===== src/rtl/atari_bus_master_if.sv =====
// Command/response handshake between a bus requester and atari_bus_master.
// master = requester side, slave = the bus-cycle engine.
interface atari_bus_master_if;
  logic        cmd_valid;
  logic        cmd_ready;
  logic        cmd_rw;
  logic [15:0] cmd_addr;
  logic [7:0]  cmd_wdata;
  logic        cmd_halt;
  logic        rsp_valid;
  logic [7:0]  rsp_rdata;

  modport master (
    output cmd_valid, cmd_rw, cmd_addr, cmd_wdata, cmd_halt,
    input  cmd_ready, rsp_valid, rsp_rdata
  );

  modport slave (
    input  cmd_valid, cmd_rw, cmd_addr, cmd_wdata, cmd_halt,
    output cmd_ready, rsp_valid, rsp_rdata
  );
endinterface


===== src/rtl/atari_bus_master.sv =====
// Atari cartridge bus master: free-running PHI2, one command per bus cycle.
// Optional macro ATARI_BUS_HALT_EN enables per-command HALT (MARIA DMA) cycles.
module atari_bus_master #(
  parameter int PHI2_LO_CYCLES = 8,
  parameter int PHI2_HI_CYCLES = 7
) (
  input  logic                 clk,
  input  logic                 reset,
  atari_bus_master_if.slave    host,
  output logic [15:0]          a,
  output logic                 phi2,
  output logic                 rw,
  output logic                 halt,
  output logic [7:0]           d_out,
  output logic                 d_oe,
  input  logic [7:0]           d_in
);

  localparam int         CYC_LEN = PHI2_LO_CYCLES + PHI2_HI_CYCLES;
  localparam logic [6:0] LO_C    = 7'(PHI2_LO_CYCLES);
  localparam logic [6:0] LAST_C  = 7'(CYC_LEN - 1);

  typedef enum logic {IDLE_CYC = 1'b0, XFER_CYC = 1'b1} state_t;

  state_t      state_q, state_d;
  logic [6:0]  cnt_q, cnt_d;
  logic        phi2_q, phi2_d;
  logic        cmd_ready_q, cmd_ready_d;
  logic [15:0] a_q, a_d;
  logic        rw_q, rw_d;
  logic        halt_q, halt_d;
  logic [7:0]  wdata_q, wdata_d;
  logic [7:0]  d_out_q, d_out_d;
  logic        d_oe_q, d_oe_d;
  logic        rsp_valid_q, rsp_valid_d;
  logic [7:0]  rsp_rdata_q, rsp_rdata_d;
  logic        handshake_s;
  logic        xfer_s;

`ifndef ATARI_BUS_HALT_EN
  logic cmd_halt_unused_s;
  assign cmd_halt_unused_s = host.cmd_halt;
`endif

  // Phase counter, bus-cycle selection and next values of every registered output.
  always_comb begin
    cnt_d       = cnt_q;
    state_d     = state_q;
    a_d         = a_q;
    rw_d        = rw_q;
    halt_d      = halt_q;
    wdata_d     = wdata_q;
    d_out_d     = d_out_q;
    d_oe_d      = 1'b0;
    rsp_valid_d = 1'b0;
    rsp_rdata_d = rsp_rdata_q;
    xfer_s      = (state_q == XFER_CYC);
    handshake_s = host.cmd_valid && cmd_ready_q;

    if (cnt_q == LAST_C) begin
      cnt_d  = 7'd0;
      // A write keeps driving for one clk past the PHI2 fall (hold time).
      d_oe_d = d_oe_q;
      if (handshake_s) begin
        state_d = XFER_CYC;
        a_d     = host.cmd_addr;
        rw_d    = host.cmd_rw;
        wdata_d = host.cmd_wdata;
`ifdef ATARI_BUS_HALT_EN
        halt_d  = ~host.cmd_halt;
`else
        halt_d  = 1'b1;
`endif
      end else begin
        state_d = IDLE_CYC;
        rw_d    = 1'b1;
        halt_d  = 1'b1;
      end
      if (xfer_s && rw_q) begin
        rsp_valid_d = 1'b1;
        rsp_rdata_d = d_in;
      end else begin
        rsp_valid_d = 1'b0;
      end
    end else begin
      cnt_d = cnt_q + 7'd1;
      if ((cnt_d >= LO_C) && xfer_s && !rw_q) begin
        d_oe_d  = 1'b1;
        d_out_d = wdata_q;
      end else begin
        d_oe_d  = 1'b0;
      end
    end

    phi2_d      = (cnt_d >= LO_C);
    cmd_ready_d = (cnt_d == LAST_C);
  end

  // State and output registers; reset abandons any transaction in flight.
  always_ff @(posedge clk) begin
    if (reset) begin
      cnt_q       <= 7'd0;
      state_q     <= IDLE_CYC;
      phi2_q      <= 1'b0;
      cmd_ready_q <= 1'b0;
      a_q         <= 16'h0000;
      rw_q        <= 1'b1;
      halt_q      <= 1'b1;
      wdata_q     <= 8'h00;
      d_out_q     <= 8'h00;
      d_oe_q      <= 1'b0;
      rsp_valid_q <= 1'b0;
      rsp_rdata_q <= 8'h00;
    end else begin
      cnt_q       <= cnt_d;
      state_q     <= state_d;
      phi2_q      <= phi2_d;
      cmd_ready_q <= cmd_ready_d;
      a_q         <= a_d;
      rw_q        <= rw_d;
      halt_q      <= halt_d;
      wdata_q     <= wdata_d;
      d_out_q     <= d_out_d;
      d_oe_q      <= d_oe_d;
      rsp_valid_q <= rsp_valid_d;
      rsp_rdata_q <= rsp_rdata_d;
    end
  end

  assign host.cmd_ready = cmd_ready_q;
  assign host.rsp_valid = rsp_valid_q;
  assign host.rsp_rdata = rsp_rdata_q;
  assign a              = a_q;
  assign phi2           = phi2_q;
  assign rw             = rw_q;
  assign halt           = halt_q;
  assign d_out          = d_out_q;
  assign d_oe           = d_oe_q;

endmodule

===== src/flat_wrapper.sv =====
// flat-port wrapper written by rule: the top's interface ports become plain ports
module atari_bus_master_flat 
#(
  parameter int PHI2_LO_CYCLES = 8,
  parameter int PHI2_HI_CYCLES = 7
)
  (clk, reset, a, phi2, rw, halt, d_out, d_oe, d_in, host_cmd_valid, host_cmd_rw, host_cmd_addr, host_cmd_wdata, host_cmd_halt, host_cmd_ready, host_rsp_valid, host_rsp_rdata);
  atari_bus_master_if host_i ();
  input  logic clk;
  input  logic reset;
  output logic [15:0] a;
  output logic phi2;
  output logic rw;
  output logic halt;
  output logic [7:0] d_out;
  output logic d_oe;
  input  logic [7:0] d_in;
  input wire logic [$bits(host_i.cmd_valid)-1:0] host_cmd_valid;
  input wire logic [$bits(host_i.cmd_rw)-1:0] host_cmd_rw;
  input wire logic [$bits(host_i.cmd_addr)-1:0] host_cmd_addr;
  input wire logic [$bits(host_i.cmd_wdata)-1:0] host_cmd_wdata;
  input wire logic [$bits(host_i.cmd_halt)-1:0] host_cmd_halt;
  output wire logic [$bits(host_i.cmd_ready)-1:0] host_cmd_ready;
  output wire logic [$bits(host_i.rsp_valid)-1:0] host_rsp_valid;
  output wire logic [$bits(host_i.rsp_rdata)-1:0] host_rsp_rdata;
  assign host_i.cmd_valid = host_cmd_valid;
  assign host_i.cmd_rw = host_cmd_rw;
  assign host_i.cmd_addr = host_cmd_addr;
  assign host_i.cmd_wdata = host_cmd_wdata;
  assign host_i.cmd_halt = host_cmd_halt;
  assign host_cmd_ready = host_i.cmd_ready;
  assign host_rsp_valid = host_i.rsp_valid;
  assign host_rsp_rdata = host_i.rsp_rdata;
  atari_bus_master #(.PHI2_LO_CYCLES(PHI2_LO_CYCLES), .PHI2_HI_CYCLES(PHI2_HI_CYCLES)) u_core (.clk(clk), .reset(reset), .host(host_i), .a(a), .phi2(phi2), .rw(rw), .halt(halt), .d_out(d_out), .d_oe(d_oe), .d_in(d_in));
endmodule

===== config.mk =====
export PLATFORM = ihp-sg13g2
export DESIGN_NAME = atari_bus_master_flat
export DESIGN_NICKNAME = d
export VERILOG_FILES = /design/src/rtl/atari_bus_master_if.sv /design/src/rtl/atari_bus_master.sv /design/src/flat_wrapper.sv
export SDC_FILE = /design/constraint.sdc
export NUM_CORES = 1
export LEC_CHECK = 0
export ABC_AREA = 1
export BUFFER_PORTS_ARGS = -buffer_cell sg13g2_buf_2
export CAP_MARGIN = 20
export CORE_MARGIN = 25
export CORE_UTILIZATION = 30
export DETAILED_ROUTE_END_ITERATION = 7
export GPL_TIMING_DRIVEN = 0
export SLEW_MARGIN = 20
export SYNTH_ARGS = -nofsm -noshare
export SYNTH_HDL_FRONTEND = slang
export SYNTH_SLANG_ARGS = --single-unit

===== constraint.sdc =====
create_clock -name clk -period 1.13 [get_ports clk]
set_input_delay 0.113 -clock clk [delete_from_list [all_inputs] [get_ports clk]]
set_output_delay 0.113 -clock clk [all_outputs]
set_load 0.05 [all_outputs]

After elaboration in Yosys (flattened, before gate mapping)
Cells that the tools add are included.

word-level totals
  memories kept = 0
  output and inout port bits = 38
  bits in latches = 0
  ROM bits = 0
  flip-flop bits (word level) = 53
  RAM bits = 0
  logic and storage cells = 31

operators by class
  $lt $le $gt $ge = 2
  equal/unequal tests = 2
  multiplexer cells = 5
  add/sub/neg operators = 1
  shift-type cells = 0
  reduce and logical (&&, ||, !) cells = 9
  bitwise logic cells = 1
  divide/modulo/power cells = 0
  $mul = 0

operators by type and width
  cell                   count
  $eq A7 B4 Y1 const B   2
  $ge A7 B4 Y1 const B   2
  $add A7 B1 Y7 const B  1
  $mux W7                1
  $reduce_and A2 Y1      3
  $logic_and A1 B1 Y1    4
  $mux W1                4
  $reduce_or A2 Y1       1
  $logic_not A1 Y1       1
  $not A1 Y1             1

Longest topological paths before layout
Gate-level depths: netlist of run 1.

  depth after elaboration = 5
  mapped depth = 11
  depth with buffers taken out = 10

Worst setup path before layout of run 1
No wires, ideal clock.

  kind = register to register
  start = register u_core.cnt_q[0]
  end = register u_core.d_out_q[0], in the netlist u_core.d_out[0]
  stages on the path, launching flop included = 10
  period minus slack after synthesis = 1106 ps
  setup time = 121 ps
  arrival time = 985 ps
  buffers on the path = 1
  setup slack = 24 ps
  path through = dfrbpq_1 -> nand2_2 -> nor3_2 -> nand3_1 -> xor2_1 -> nand3_1 -> buf_4 -> nand2_2 -> nand2b_1 -> nor2b_1

between the ends
  word-level cells in the longest chain between the ends = 5
  elaborated cells on any way between the ends = 7
  classes of those cells = 1 x add/sub; 1 x order compare; 1 x eq/ne; 1 x bitwise; 3 x reduce/logical

RTL lines
  what                                  RTL line                 source
  from (decl)                           atari_bus_master.sv:26   logic [6:0] cnt_q, cnt_d;
  from (signal assigned)                atari_bus_master.sv:115  cnt_q <= cnt_d;
  $add A7 B1 Y7                         atari_bus_master.sv:86   cnt_d = cnt_q + 7'd1;
  $ge A7 B4 Y1                          atari_bus_master.sv:87   if ((cnt_d >= LO_C) && xfer_s && !rw_q) begin
  $logic_and A1 B1 Y1 (2 in series)     atari_bus_master.sv:87
  $reduce_and A2 Y1 (no source line) *  n/a
  to (signal assigned)                  atari_bus_master.sv:123  d_out_q <= d_out_d;
  to (decl)                             atari_bus_master.sv:33   logic [7:0] d_out_q, d_out_d;

Every way passes the cells marked *; elsewhere a longest branch is shown, timed or not.
A chain may end at the register's enable or synchronous reset.

Worst setup path after layout of run 1
  start = register u_core.cnt_q[0]
  end = register u_core.cnt_q[1]

between the ends
  word-level cells in the longest chain between the ends = 2
  elaborated cells on any way between the ends = 3
  classes of those cells = 1 x add/sub; 1 x eq/ne; 1 x mux

RTL lines
  what                                           RTL line                                        source
  $add A7 B1 Y7 or $eq A7 B4 Y1 (tied branches)  atari_bus_master.sv:86, atari_bus_master.sv:60
  $mux W7 *                                      atari_bus_master.sv:60                          if (cnt_q == LAST_C) begin

Marks and branches as above.

==> reports/results.md, run 1 <==
| Metric | Reported | Unit |
|:---|:---|:---|
| Status | finished, violations left | - |
| Violations in the final reports | negative setup slack | - |
| Weighted congestion reported at the end of routability-driven placement | 0.513 | - |
| Setup slack after layout | -0.203 | ns |
| Start point of the worst hold path | d_in[6] | - |
| Number of iterations in the first detailed-routing pass | 4 | - |
| Maximum number of pins on one net before global-route repair | 9 | - |
| Depth of the most critical reg-to-reg path | 14 | - |
| Largest area contributor in the netlist | sg13g2_dfrbpq_1 | - |
| Core area | 13900 | um2 |
| Number of register bits inferred by synthesis | 53 | - |
| Combinational share of power | 4.3 | % |
| Net switching power | 0.487 | mW |
| Number of warnings printed during yosys synthesis | 1 | - |
| Synthesized-area fraction occupied by ao, oa, aoi and oai cells | 15.0 | % |
| Gate count after technology mapping | 259 | - |
| Port-buffer cells | 71 | - |
| Number of endpoints failing setup at the final stage | 45 | - |
| Sequential share of power | 74.9 | % |
| WL Metal3 | 4130 | um |
| Capturing element of the worst setup path | u_core.cnt_q[1]$_SDFF_PP0_ | - |
| Number of antenna-violating nets in the routed design | 0 | - |
| Number of stages on the worst hold path | 3 | - |
| Library cell used as clock root buffer | sg13g2_buf_4 | - |
| Die Outline Area | 28700 | um2 |
| Total routing usage reported by global routing | 4.72 | % |
| Count of H-tree levels built during CTS | 3 | - |
| Vias in the first global route | 2210 | - |
| Area added between synthesis and finish | 44.4 | % |
| Global route overflow | 0 | - |
| Share of synthesized area occupied by flip-flops and latches | 60.8 | % |
| Average vias per placed instance | 4.79 | - |
| Total clock buffers created by CTS | 9 | - |
| Reg2Reg Launch Point | u_core.cnt_q[0]$_SDFF_PP0_ | - |
| Period Utilization, post-route | 118 | % |
| FMAX | 750 | MHz |
| Timing startpoint of the critical path | u_core.cnt_q[0]$_SDFF_PP0_ | - |
| Antenna cells | 0 | - |
| Highest net fanout along the worst path | 3 | - |
| Clock-pin transition on the worst setup and hold timing paths | 0.05 | ns |
| Routed wire per std cell | 22.3 | um |
| Nets | 480 | - |
| Vias after detailed routing | 2125 | - |
| Horiz. Die Dim | 169 | um |
| Maximum resistive drop on vdd | 7.55 | mV |
| Endpoints failing hold | 0 | - |
| Category of the worst setup path capture point | flip-flop | - |
| Max-fanout violation count | 0 | - |
| CP startpoint kind | flip-flop | - |
| CP Data Required Time | 1.24 | ns |
| Setup slack of the most critical reg-to-reg path | -0.20 | ns |
| Proportion of synthesized area in mux cells | 0 | % |
| Most used cells in the layout excluding fill and tap cells | 77 x sg13g2_buf_2, 54 x sg13g2_tiehi, 50 x sg13g2_dfrbpq_1, 49 x sg13g2_inv_1, 38 x sg13g2_buf_1 | - |
| Violation count after the first detailed-routing iteration | 114 | - |
| Worst slack after detailed placement | -0.407 | ns |
| Max_slew headroom | 92.2 | % |
| Post-Synthesis Cell Area | 4270 | um2 |
| # DRC | 0 | - |
| Clock latency on the worst-skew pair | 0.24 | ns |
| Max-cap violation count | 0 | - |
| Uppermost layer routed | Metal4 | - |
| Die height | 169 | um |
| Rows | 31 | - |
| Net switching fraction of the power | 14.4 | % |
| Final setup skew | 0.00458 | ns |
| Total power per unit cell area | 549 | nW/um2 |
| Internal power consumption | 2.90 | mW |
| Placed wire-length estimate | 7430 | um |
| CTS sink count | 53 | - |
| Arr. time, crit path | 1.45 | ns |
| Startpoint-to-endpoint class of the critical path | flip-flop to flip-flop | - |
| Starting density of the core | 30.8 | % |
| Inserted tap cell count | 0 | - |
| Most common cell after layout, fill and taps aside | sg13g2_buf_2 | - |
| Most area-consuming cells after synthesis | sg13g2_dfrbpq_1 61%, sg13g2_a21oi_1 7.6%, sg13g2_o21ai_1 6.8% | - |
| Fraction of final layout cells with drive strength greater than 1 | 28.8 | % |
| Min cycle time layout | 1.33 | ns |
| TritonCTS clock tree | built | - |
| Total Metal4 wirelength after detailed routing | 259 | um |
| Worst Max-Slew Pin Slew | 0.195 | ns |
| Xor and xnor fraction of the mapped netlist area | 0.679 | % |
| Reported leakage power | 510 | nW |
| Share of power burned in the clock network | 20.8 | % |
| Top-area cell type share of the netlist area | 60.8 | % |
| Total Routed Length | 9880 | um |
| Worst min path class | input port to flip-flop | - |
| Maximum number of buffers from clock root to sink | 2 | - |
| Synthesized-area fraction occupied by and/or/nand/nor cells | 14.1 | % |
| Number of different library cells in the post-synthesis netlist | 26 | - |
| RSZ-0062 raised after global routing | true | - |
| Main combinational cell family by area after synthesis | compound AO/OA/AOI/OAI gates | - |
| Wire length of the first global-routing pass | 14700 | um |
| Number of antenna violations at the first check in global routing | 0 | - |
| Prevailing post-synth register cell | sg13g2_dfrbpq_1 | - |
| Avg Cell Area, Syn | 16.5 | um2 |
| Routed length on Metal2 | 5490 | um |
| I/O pin total | 75 | - |
| Reg-to-Reg End | u_core.cnt_q[1]$_SDFF_PP0_ | - |
| Slew Viols, Final | 0 | - |
| Total power of the final layout | 3.38 | mW |
[cell usage after synthesis (2+ instances only)]
cell type / instances
sg13g2_nand2b_1: 11
sg13g2_nand3_1: 12
sg13g2_a21oi_1: 36
sg13g2_buf_1: 11
sg13g2_nor2_2: 2
sg13g2_o21ai_1: 32
sg13g2_nand2_1: 18
sg13g2_inv_1: 50
sg13g2_nor2b_1: 8
sg13g2_nor2_1: 9
sg13g2_dfrbpq_1: 53
sg13g2_nand2_2: 2
sg13g2_nor3_1: 2
[repair_timing]
item	in CTS	in global routing
setup endpoints to repair	44	49
endpoints found under the hold margin	0	1
hold buffers	0	1
pin swaps	6	6
gates resized for setup	41	24
setup buffers	30	10
[critical path, cell delays in order, from the launching register on]
cell and delay [ns]:
sg13g2_dfrbpq_2 0.20, sg13g2_buf_2 0.09, sg13g2_nand2b_2 0.12, sg13g2_buf_1 0.07
sg13g2_buf_1 0.06, sg13g2_buf_1 0.07, sg13g2_buf_1 0.06, sg13g2_buf_1 0.06
sg13g2_buf_1 0.07, sg13g2_buf_1 0.06, sg13g2_buf_1 0.07, sg13g2_buf_1 0.06
sg13g2_buf_1 0.06, sg13g2_buf_2 0.07, sg13g2_a21oi_2 0.06
[layout make-up]
| class | instances | area [um2] |
|---|---|---|
| clock inverter | 3 | 16.3 |
| sequential | 53 | 2600 |
| inverter | 50 | 279 |
| multi-input combinational | 141 | 1330 |
| timing repair buffer | 124 | 1280 |
| tie | 54 | 392 |
| buffer | 10 | 138 |
| clock buffer | 9 | 131 |
| fill | 878 | 7720 |
[flip-flops by register name, indices dropped and copies added, names as in the netlist]
name and flops:
u_core.host.cmd_ready 1, u_core.phi2 1, u_core.host.rsp_valid 1, u_core.host.rsp_rdata 8, u_core.state_q 1, u_core.a 16, u_core.d_out 8, u_core.rw 1
u_core.d_oe 1, u_core.cnt_q 7, u_core.wdata_q 8
[logic make-up after synthesis]
family / count (synthesis)
compound gates: 70
xor+xnor: 2
buf+inv: 64
flops: 53
other cells: 1
simple gates: 69
[power by group through the flow]
stage | clock, mW | sequential [mW] | combinational (mW)
detailed placement | 0 | 2.57 | 0.115
global placement | 0 | 2.57 | 0.110
finish | 0.704 | 2.53 | 0.146
floorplan | 0 | 2.57 | 0.0612
CTS | 0.745 | 2.53 | 0.131
global route | 0.812 | 2.53 | 0.166
[how the worst min path moves through the flow]
stage                                                        to  slack [ns]
after floorplan                  u_core.wdata_q[2]$_SDFFE_PP0P_        0.21
after global placement    u_core.host.rsp_rdata[2]$_SDFFE_PP0P_        0.28
after detailed placement  u_core.host.rsp_rdata[1]$_SDFFE_PP0P_        0.28
after CTS                 u_core.host.rsp_rdata[1]$_SDFFE_PP0P_        0.01
after global routing                   u_core.a[8]$_SDFFE_PP0P_       0.003
final                     u_core.host.rsp_rdata[6]$_SDFFE_PP0P_        0.03
[stage by stage]
| stage | instances | cell area, um2 | hold slack, ns | setup TNS, ns | util, % |
|---|---|---|---|---|---|
| after floorplan | 312 | 4660 | 0.212 | 0 | - |
| after global placement | 383 | 5300 | 0.277 | -4.75 | 38.2 |
| after detailed placement | 396 | 5400 | 0.282 | -11.42 | 38.8 |
| after CTS | 437 | 5960 | 0.0140 | -3.21 | 42.9 |
| after global routing | 444 | 6170 | 0.00326 | -9.67 | 44.4 |
| final | 444 | 6170 | 0.0346 | -5.46 | 44.4 |
[routing by layer]
layer	vias up	track usage, %
Metal5	-	0
Metal4	0	0.0630
Metal3	42	7.33
Metal2	906	12.0
Metal1	1177	-
Note: power is estimated with default switching activity, not from simulation.
==> inputs of run 2 (changes only) <==
Settings changed: SETUP_SLACK_MARGIN set to 0.4.
Clock period 1.13 ns to 1.2 ns, I/O delays scaled along.
==> run 2 against run 1 <==
The run still ends with negative setup slack unresolved. Sequential share of layout area decreased by 1.8 points. Largest cell class unchanged. Critical endpoint is now u_core.phi2$_SDFF_PP0_. Die area stayed put. Setup slack better by 0.071 ns.
==> reports/results.md, run 2 (same netlist as run 1, synthesis figures left out) <==
| Metric | Reported | Unit | Change |
|:---|:---|:---|:---|
| CP Data Required Time | 1.32 | ns | +0.08 ns |
| Final instance area | 6450 | um2 | +4.5% |
| Library cell used as clock root buffer | sg13g2_buf_4 | - |  |
| Placed wire-length estimate | 7440 | um | about the same |
| Area added between synthesis and finish | 50.9 | % |  |
| Clock latency on the worst-skew pair | 0.23 | ns | about the same |
| CTS sink count | 53 | - | unchanged |
| Post-Route Hold Slack | 0.0444 | ns | +0.00981 ns |
| Total routing usage reported by global routing | 4.70 | % | -0.024 points |
| Total power per unit cell area | 501 | nW/um2 | -8.7% |
| Internal power consumption | 2.76 | mW | -4.7% |
| Rows | 31 | - | unchanged |
| Arr. time, crit path | 1.45 | ns | about the same |
| Net switching power | 0.467 | mW | -4.2% |
| Die Outline Area | 28700 | um2 | unchanged |
| Startpoint-to-endpoint class of the critical path | flip-flop to flip-flop | - |  |
| Clock-pin transition on the worst setup and hold timing paths | 0.05 | ns | about the same |
| Maximum number of buffers from clock root to sink | 2 | - | unchanged |
| Flip-flop count of the largest register after layout | 16 | - | unchanged |
| Inserted tap cell count | 0 | - | unchanged |
| Wire length of the first global-routing pass | 14700 | um | +0.24% |
| Count of H-tree levels built during CTS | 3 | - | unchanged |
| Total power of the final layout | 3.23 | mW | -4.6% |
| Final Non-Filler Cells | 444 | - | unchanged |
| Sequential share of power | 73.9 | % | -1.0 points |
| Placed insts | 396 | - | unchanged |
| RSZ-0062 raised after global routing | true | - |  |
| Net switching fraction of the power | 14.5 | % | +0.062 points |
| Worst Max-Slew Pin Slew | 0.205 | ns | +0.00953 ns |
| Worst slack after detailed placement | -0.290 | ns | +0.117 ns |
| FMAX | 751 | MHz | about the same |
| CTS Hold Buffers Added | 0 | - | unchanged |
| Setup TNS | -1.97 | ns | +3.49 ns |
| Violations in the final reports | negative setup slack | - |  |
| Setup slack after layout | -0.132 | ns | +0.0707 ns |
| Vias in the first global route | 2193 | - | -0.77% |
| Highest net fanout along the worst path | 3 | - | unchanged |
| Total clock buffers created by CTS | 9 | - | unchanged |
| Min cycle time layout | 1.33 | ns | -0.000709 ns |
| Horiz. Die Dim | 169 | um | unchanged |
| Starting density of the core | 30.8 | % | unchanged |
| Port-buffer cells | 71 | - | unchanged |
| Number of antenna-violating nets in the routed design | 0 | - | unchanged |
| Category of the worst setup path capture point | flip-flop | - |  |
| Final setup skew | 0.00510 | ns | +0.000524 ns |
| Vias after detailed routing | 2077 | - | -2.3% |
| Violation count after the first detailed-routing iteration | 101 | - | -11% |
| Combinational share of power | 4.1 | % | -0.2 points |
| Max-cap violation count | 0 | - | unchanged |
| Reported leakage power | 510 | nW | about the same |
| Global route overflow | 0 | - | unchanged |
| TritonCTS clock tree | built | - |  |
| Core area | 13900 | um2 | unchanged |
| Fraction of final layout cells with drive strength greater than 1 | 31.1 | % | +2.3 points |
| Most common cell after layout, fill and taps aside | sg13g2_buf_2 | - |  |
| Max_slew headroom | 91.8 | % | -0.38 points |
| Number of iterations in the first detailed-routing pass | 4 | - | unchanged |
| Antenna cells | 0 | - | unchanged |
| Weighted congestion reported at the end of routability-driven placement | 0.524 | - | +2.1% |
| Final design utilization | 46.4 | % | +2.0 points |
| I/O pin total | 75 | - | unchanged |
| CP startpoint kind | flip-flop | - |  |
| Period Utilization, post-route | 111 | % | -6.9 points |
| Slew Viols, Final | 0 | - | unchanged |
| Endpoints failing hold | 0 | - | unchanged |
| Max-fanout violation count | 0 | - | unchanged |
| Nets | 476 | - | -0.83% |
| Worst min path class | input port to flip-flop | - |  |
| Maximum number of pins on one net before global-route repair | 9 | - | unchanged |
| Die height | 169 | um | unchanged |
| Share of power burned in the clock network | 22.0 | % | +1.2 points |
| Maximum resistive drop on vdd | 5.94 | mV | -21% |
| Area of placed instances | 5480 | um2 | +1.6% |
| # DRC | 0 | - | unchanged |
| Status | finished, violations left | - |  |
| Number of endpoints failing setup at the final stage | 35 | - | -22% |
| Number of antenna violations at the first check in global routing | 0 | - | unchanged |
| Routed wire per std cell | 22.1 | um | -0.77% |
| Total Routed Length | 9810 | um | -0.77% |
| Average vias per placed instance | 4.68 | - | -2.3% |
| Most used cells in the layout excluding fill and tap cells | 75 x sg13g2_buf_2, 54 x sg13g2_tiehi, 49 x sg13g2_inv_1, 48 x sg13g2_dfrbpq_1, 36 x sg13g2_buf_1 | - |  |
[run 2: cell types whose count changed in the layout (fill, tap and decap cells not counted), moves of 3 or more]
cell,change
sg13g2_buf_16,+10
sg13g2_buf_4,+3
sg13g2_buf_8,-8
sg13g2_nor2_1,-3
sg13g2_nor2_2,+3
[run 2: critical path, stage by stage, from the launching register on]
cell and delay [ns]:
sg13g2_dfrbpq_2 0.20, sg13g2_nand2_2 0.07, sg13g2_buf_1 0.09, sg13g2_nor3_2 0.09
sg13g2_nand3_1 0.11, sg13g2_xor2_1 0.11, sg13g2_buf_1 0.09, sg13g2_buf_1 0.06
sg13g2_buf_1 0.06, sg13g2_buf_1 0.06, sg13g2_buf_2 0.08, sg13g2_nand2_2 0.07
sg13g2_a21o_1 0.12
[run 2: layout make-up]
cell class / instances / area [um2]
repair buffers: 116 / 1350
flip-flops and latches: 53 / 2610
plain buffers: 14 / 296
inverters: 50 / 279
clock inverters: 3 / 16.3
multi-input cells: 141 / 1350
tie cells: 54 / 392
clock buffers: 13 / 160
fillers: 832 / 7440
[run 2: path summary, 6_finish.rpt]
path | startpoint | to | slack, ns | depth (start not counted)
max reg2reg | u_core.cnt_q[0]$_SDFF_PP0_ | u_core.phi2$_SDFF_PP0_ | -0.13 | 12
max | u_core.cnt_q[0]$_SDFF_PP0_ | u_core.phi2$_SDFF_PP0_ | -0.13 | 12
min reg2reg | u_core.d_oe$_SDFFE_PP0N_ | u_core.d_oe$_SDFFE_PP0N_ | 0.31 | 2
min | host_cmd_addr[9] | u_core.a[9]$_SDFFE_PP0P_ | 0.04 | 3
[run 2: power groups by stage]
stage	clock network, mW	registers (mW)	logic [mW]
detailed placement	0	2.42	0.108
global placement	0	2.42	0.104
finish	0.710	2.39	0.132
floorplan	0	2.42	0.0581
global route	0.811	2.38	0.149
CTS	0.748	2.38	0.124
[run 2: routing by layer]
metal | track usage, % | wire length, um | share of wire [%]
Metal2 | 12.0 | 5580 | 57
Metal3 | 7.35 | 4120 | 42
Metal4 | 0 | 107 | 1.1
Metal5 | 0 | 0 | 0
[run 2: timing repair]
| action | CTS | global route |
|---|---|---|
| setup buffers | 25 | 7 |
| gates resized for setup | 55 | 14 |
| pin swaps | 8 | 8 |
| hold endpoints to repair | 0 | 0 |
| endpoints found under the setup margin | 51 | 53 |
==> inputs of run 3 (changes only) <==
Settings changed: CORE_MARGIN 25 to not set.
==> run 3 against run 2 <==
The flow still finishes with violations (negative setup slack). Clock-buffer cell count did not move. Cell count rose by 5.9%. Sequential cell count did not move. Global-route usage rose by 0.99 points. Die area fell by 17%. Largest cell class unchanged.
==> reports/results.md, run 3 (same netlist as run 1, synthesis figures left out) <==
| Metric | Reported | Unit | Change |
|:---|:---|:---|:---|
| FMAX | 700 | MHz | -6.8% |
| Endpoints failing hold | 0 | - | unchanged |
| Global route overflow | 0 | - | unchanged |
| Final setup skew | 0.00555 | ns | +0.000452 ns |
| Die Outline Area | 23800 | um2 | -17% |
| Inserted tap cell count | 0 | - | unchanged |
| WL Metal3 | 4040 | um | -1.9% |
| Clock-pin transition on the worst setup and hold timing paths | 0.05 | ns | about the same |
| Maximum number of pins on one net before global-route repair | 9 | - | unchanged |
| Number of antenna violations at the first check in global routing | 0 | - | unchanged |
| Internal power consumption | 2.77 | mW | +0.47% |
| Horiz. Die Dim | 154 | um | -8.9% |
| Reg2Reg Launch Point | u_core.cnt_q[0]$_SDFF_PP0_ | - |  |
| Total power per unit cell area | 493 | nW/um2 | -1.6% |
| Rows | 31 | - | unchanged |
| Placed insts | 396 | - | unchanged |
| Worst min path class | input port to flip-flop | - |  |
| Clock latency on the worst-skew pair | 0.24 | ns | about the same |
| I/O pin total | 75 | - | unchanged |
| Count of H-tree levels built during CTS | 3 | - | unchanged |
| Flip-flop count of the largest register after layout | 16 | - | unchanged |
| Combinational share of power | 4.8 | % | +0.7 points |
| Most used cells in the layout excluding fill and tap cells | 78 x sg13g2_buf_2, 60 x sg13g2_buf_1, 54 x sg13g2_tiehi, 50 x sg13g2_dfrbpq_1, 49 x sg13g2_inv_1 | - |  |
| Reported leakage power | 505 | nW | -0.89% |
| CTS Hold Buffers Added | 0 | - | unchanged |
| Worst Max-Slew Pin Slew | 0.221 | ns | +0.0160 ns |
| Wire length of the first global-routing pass | 14900 | um | +1.0% |
| Total power of the final layout | 3.26 | mW | +1.1% |
| Average vias per placed instance | 4.78 | - | +2.2% |
| Fraction of final layout cells with drive strength greater than 1 | 29.8 | % | -1.3 points |
| Number of stages on the worst hold path | 3 | - | unchanged |
| Area added between synthesis and finish | 55.0 | % |  |
| Setup slack of the most critical reg-to-reg path | -0.23 | ns | -0.10 ns |
| Number of iterations in the first detailed-routing pass | 4 | - | unchanged |
| Setup TNS | -4.80 | ns | -2.83 ns |
| Arr. time, crit path | 1.56 | ns | +0.11 ns |
| Vias in the first global route | 2321 | - | +5.8% |
| Weighted congestion reported at the end of routability-driven placement | 0.525 | - | +0.25% |
| Total Routed Length | 9900 | um | +1.0% |
| Share of power burned in the clock network | 22.2 | % | +0.2 points |
| Number of endpoints failing setup at the final stage | 48 | - | +37% |
| Final Non-Filler Cells | 470 | - | +5.9% |
| Final design utilization | 47.5 | % | +1.1 points |
| Max-cap violation count | 0 | - | unchanged |
| Total Metal4 wirelength after detailed routing | 344 | um | +220% |
| Slew Viols, Final | 0 | - | unchanged |
| Maximum resistive drop on vdd | 8.29 | mV | +39% |
| Area of placed instances | 5480 | um2 | unchanged |
| Min cycle time layout | 1.43 | ns | +0.0965 ns |
| Reg-to-Reg End | u_core.d_out[4]$_SDFFE_PP0P_ | - |  |
| Net switching fraction of the power | 15.0 | % | +0.55 points |
| Max-fanout violation count | 0 | - | unchanged |
| Highest net fanout along the worst path | 8 | - | +5 |
| Most common cell after layout, fill and taps aside | sg13g2_buf_2 | - |  |
| Post-Route Hold Slack | 0.0361 | ns | -0.00834 ns |
| Vias after detailed routing | 2248 | - | +8.2% |
| Depth of the most critical reg-to-reg path | 12 | - | unchanged |
| Setup slack after layout | -0.228 | ns | -0.0965 ns |
| CP Data Required Time | 1.33 | ns | about the same |
| Startpoint-to-endpoint class of the critical path | flip-flop to flip-flop | - |  |
| Category of the worst setup path capture point | flip-flop | - |  |
| Nets | 502 | - | +5.5% |
| Die height | 154 | um | -8.9% |
| Core area | 13900 | um2 | +0.40% |
| TritonCTS clock tree | built | - |  |
| # DRC | 0 | - | unchanged |
| Violations in the final reports | negative setup slack | - |  |
| Routed wire per std cell | 21.1 | um | -4.6% |
| Period Utilization, post-route | 119 | % | +8.0 points |
| Net switching power | 0.490 | mW | +5.0% |
| Starting density of the core | 30.6 | % | -0.12 points |
| Total clock buffers created by CTS | 9 | - | unchanged |
| Max_slew headroom | 91.2 | % | -0.64 points |
| Start point of the worst hold path | host_cmd_addr[3] | - |  |
| Sequential share of power | 73.0 | % | -0.9 points |
| Worst slack after detailed placement | -0.295 | ns | -0.00449 ns |
| End point of the most critical hold path | u_core.a[3]$_SDFFE_PP0P_ | - |  |
| Library cell used as clock root buffer | sg13g2_buf_4 | - |  |
| Placed wire-length estimate | 6790 | um | -8.7% |
| Port-buffer cells | 71 | - | unchanged |
| Total routing usage reported by global routing | 5.69 | % | +0.99 points |
| Number of antenna-violating nets in the routed design | 0 | - | unchanged |
| Status | finished, violations left | - |  |
| CP startpoint kind | flip-flop | - |  |
| Maximum number of buffers from clock root to sink | 2 | - | unchanged |
| RSZ-0062 raised after global routing | true | - |  |
| Final instance area | 6620 | um2 | +2.7% |
| Violation count after the first detailed-routing iteration | 90 | - | -11% |
| Antenna cells | 0 | - | unchanged |
| Routed length on Metal2 | 5520 | um | -1.1% |
| CTS sink count | 53 | - | unchanged |
run 3: cell types whose count changed in the layout (fill, tap and decap cells not counted), sizes merged:
cell | previous run | this run
buf | 143 | 169
run 3: layer usage:
| metal | vias to the layer above | part of all wire [%] | GRT usage, % |
|---|---|---|---|
| Metal3 | 45 | 41 | 8.70 |
| Metal1 | 1226 | - | - |
| Metal2 | 977 | 56 | 14.5 |
| Metal4 | 0 | 3.5 | 0.211 |
| Metal5 | - | 0 | 0 |
run 3: power by group through the flow:
stage	clock (mW)	combinational, mW	sequential, mW
final	0.724	0.156	2.38
after detailed placement	0	0.109	2.42
after global routing	0.816	0.174	2.38
after global placement	0	0.104	2.42
after floorplan	0	0.0581	2.42
after CTS	0.755	0.133	2.38
run 3: repair_timing:
action,CTS,global route
setup endpoints to repair,51,53
setup buffers,47,11
cloned,0,0
pin swaps,12,11
gates resized for setup,55,18
run 3: critical path, stage by stage, from the launching register on:
cell	delay (ns)
sg13g2_dfrbpq_2	0.20
sg13g2_buf_2	0.08
sg13g2_nand2_2	0.08
sg13g2_nor3_2	0.14
sg13g2_nand3_1	0.14
sg13g2_xor2_1	0.14
sg13g2_nand3_1	0.10
sg13g2_buf_4	0.10
sg13g2_buf_8	0.07
sg13g2_nand2_2	0.04
sg13g2_buf_8	0.08
sg13g2_nand2b_1	0.07
sg13g2_nor2b_1	0.08
run 3: worst max path at each step:
stage	to	slack, ns	depth (start not counted)	start
6_report	u_core.d_out[4]$_SDFFE_PP0P_	-0.23	12	u_core.cnt_q[0]$_SDFF_PP0_
5_1_grt	u_core.d_out[3]$_SDFFE_PP0P_	-0.31	15	u_core.cnt_q[0]$_SDFF_PP0_
4_1_cts	u_core.d_out[3]$_SDFFE_PP0P_	-0.10	13	u_core.cnt_q[1]$_SDFF_PP0_
3_5_place_dp	u_core.d_out[4]$_SDFFE_PP0P_	-0.29	13	u_core.cnt_q[0]$_SDFF_PP0_
3_3_place_gp	u_core.d_out[1]$_SDFFE_PP0P_	-0.02	9	u_core.cnt_q[3]$_SDFF_PP0_
2_1_floorplan	u_core.d_out[0]$_SDFFE_PP0P_	0.11	9	u_core.cnt_q[0]$_SDFF_PP0_
run 3: layout make-up:
cell class              instances  area [um2]
plain buffers                  14         296
clock buffers                  13         160
clock inverters                 3        16.3
fillers                       823        7320
inverters                      50         290
multi-input cells             141        1350
flip-flops and latches         53        2600
tie cells                      54         392
repair buffers                142        1520
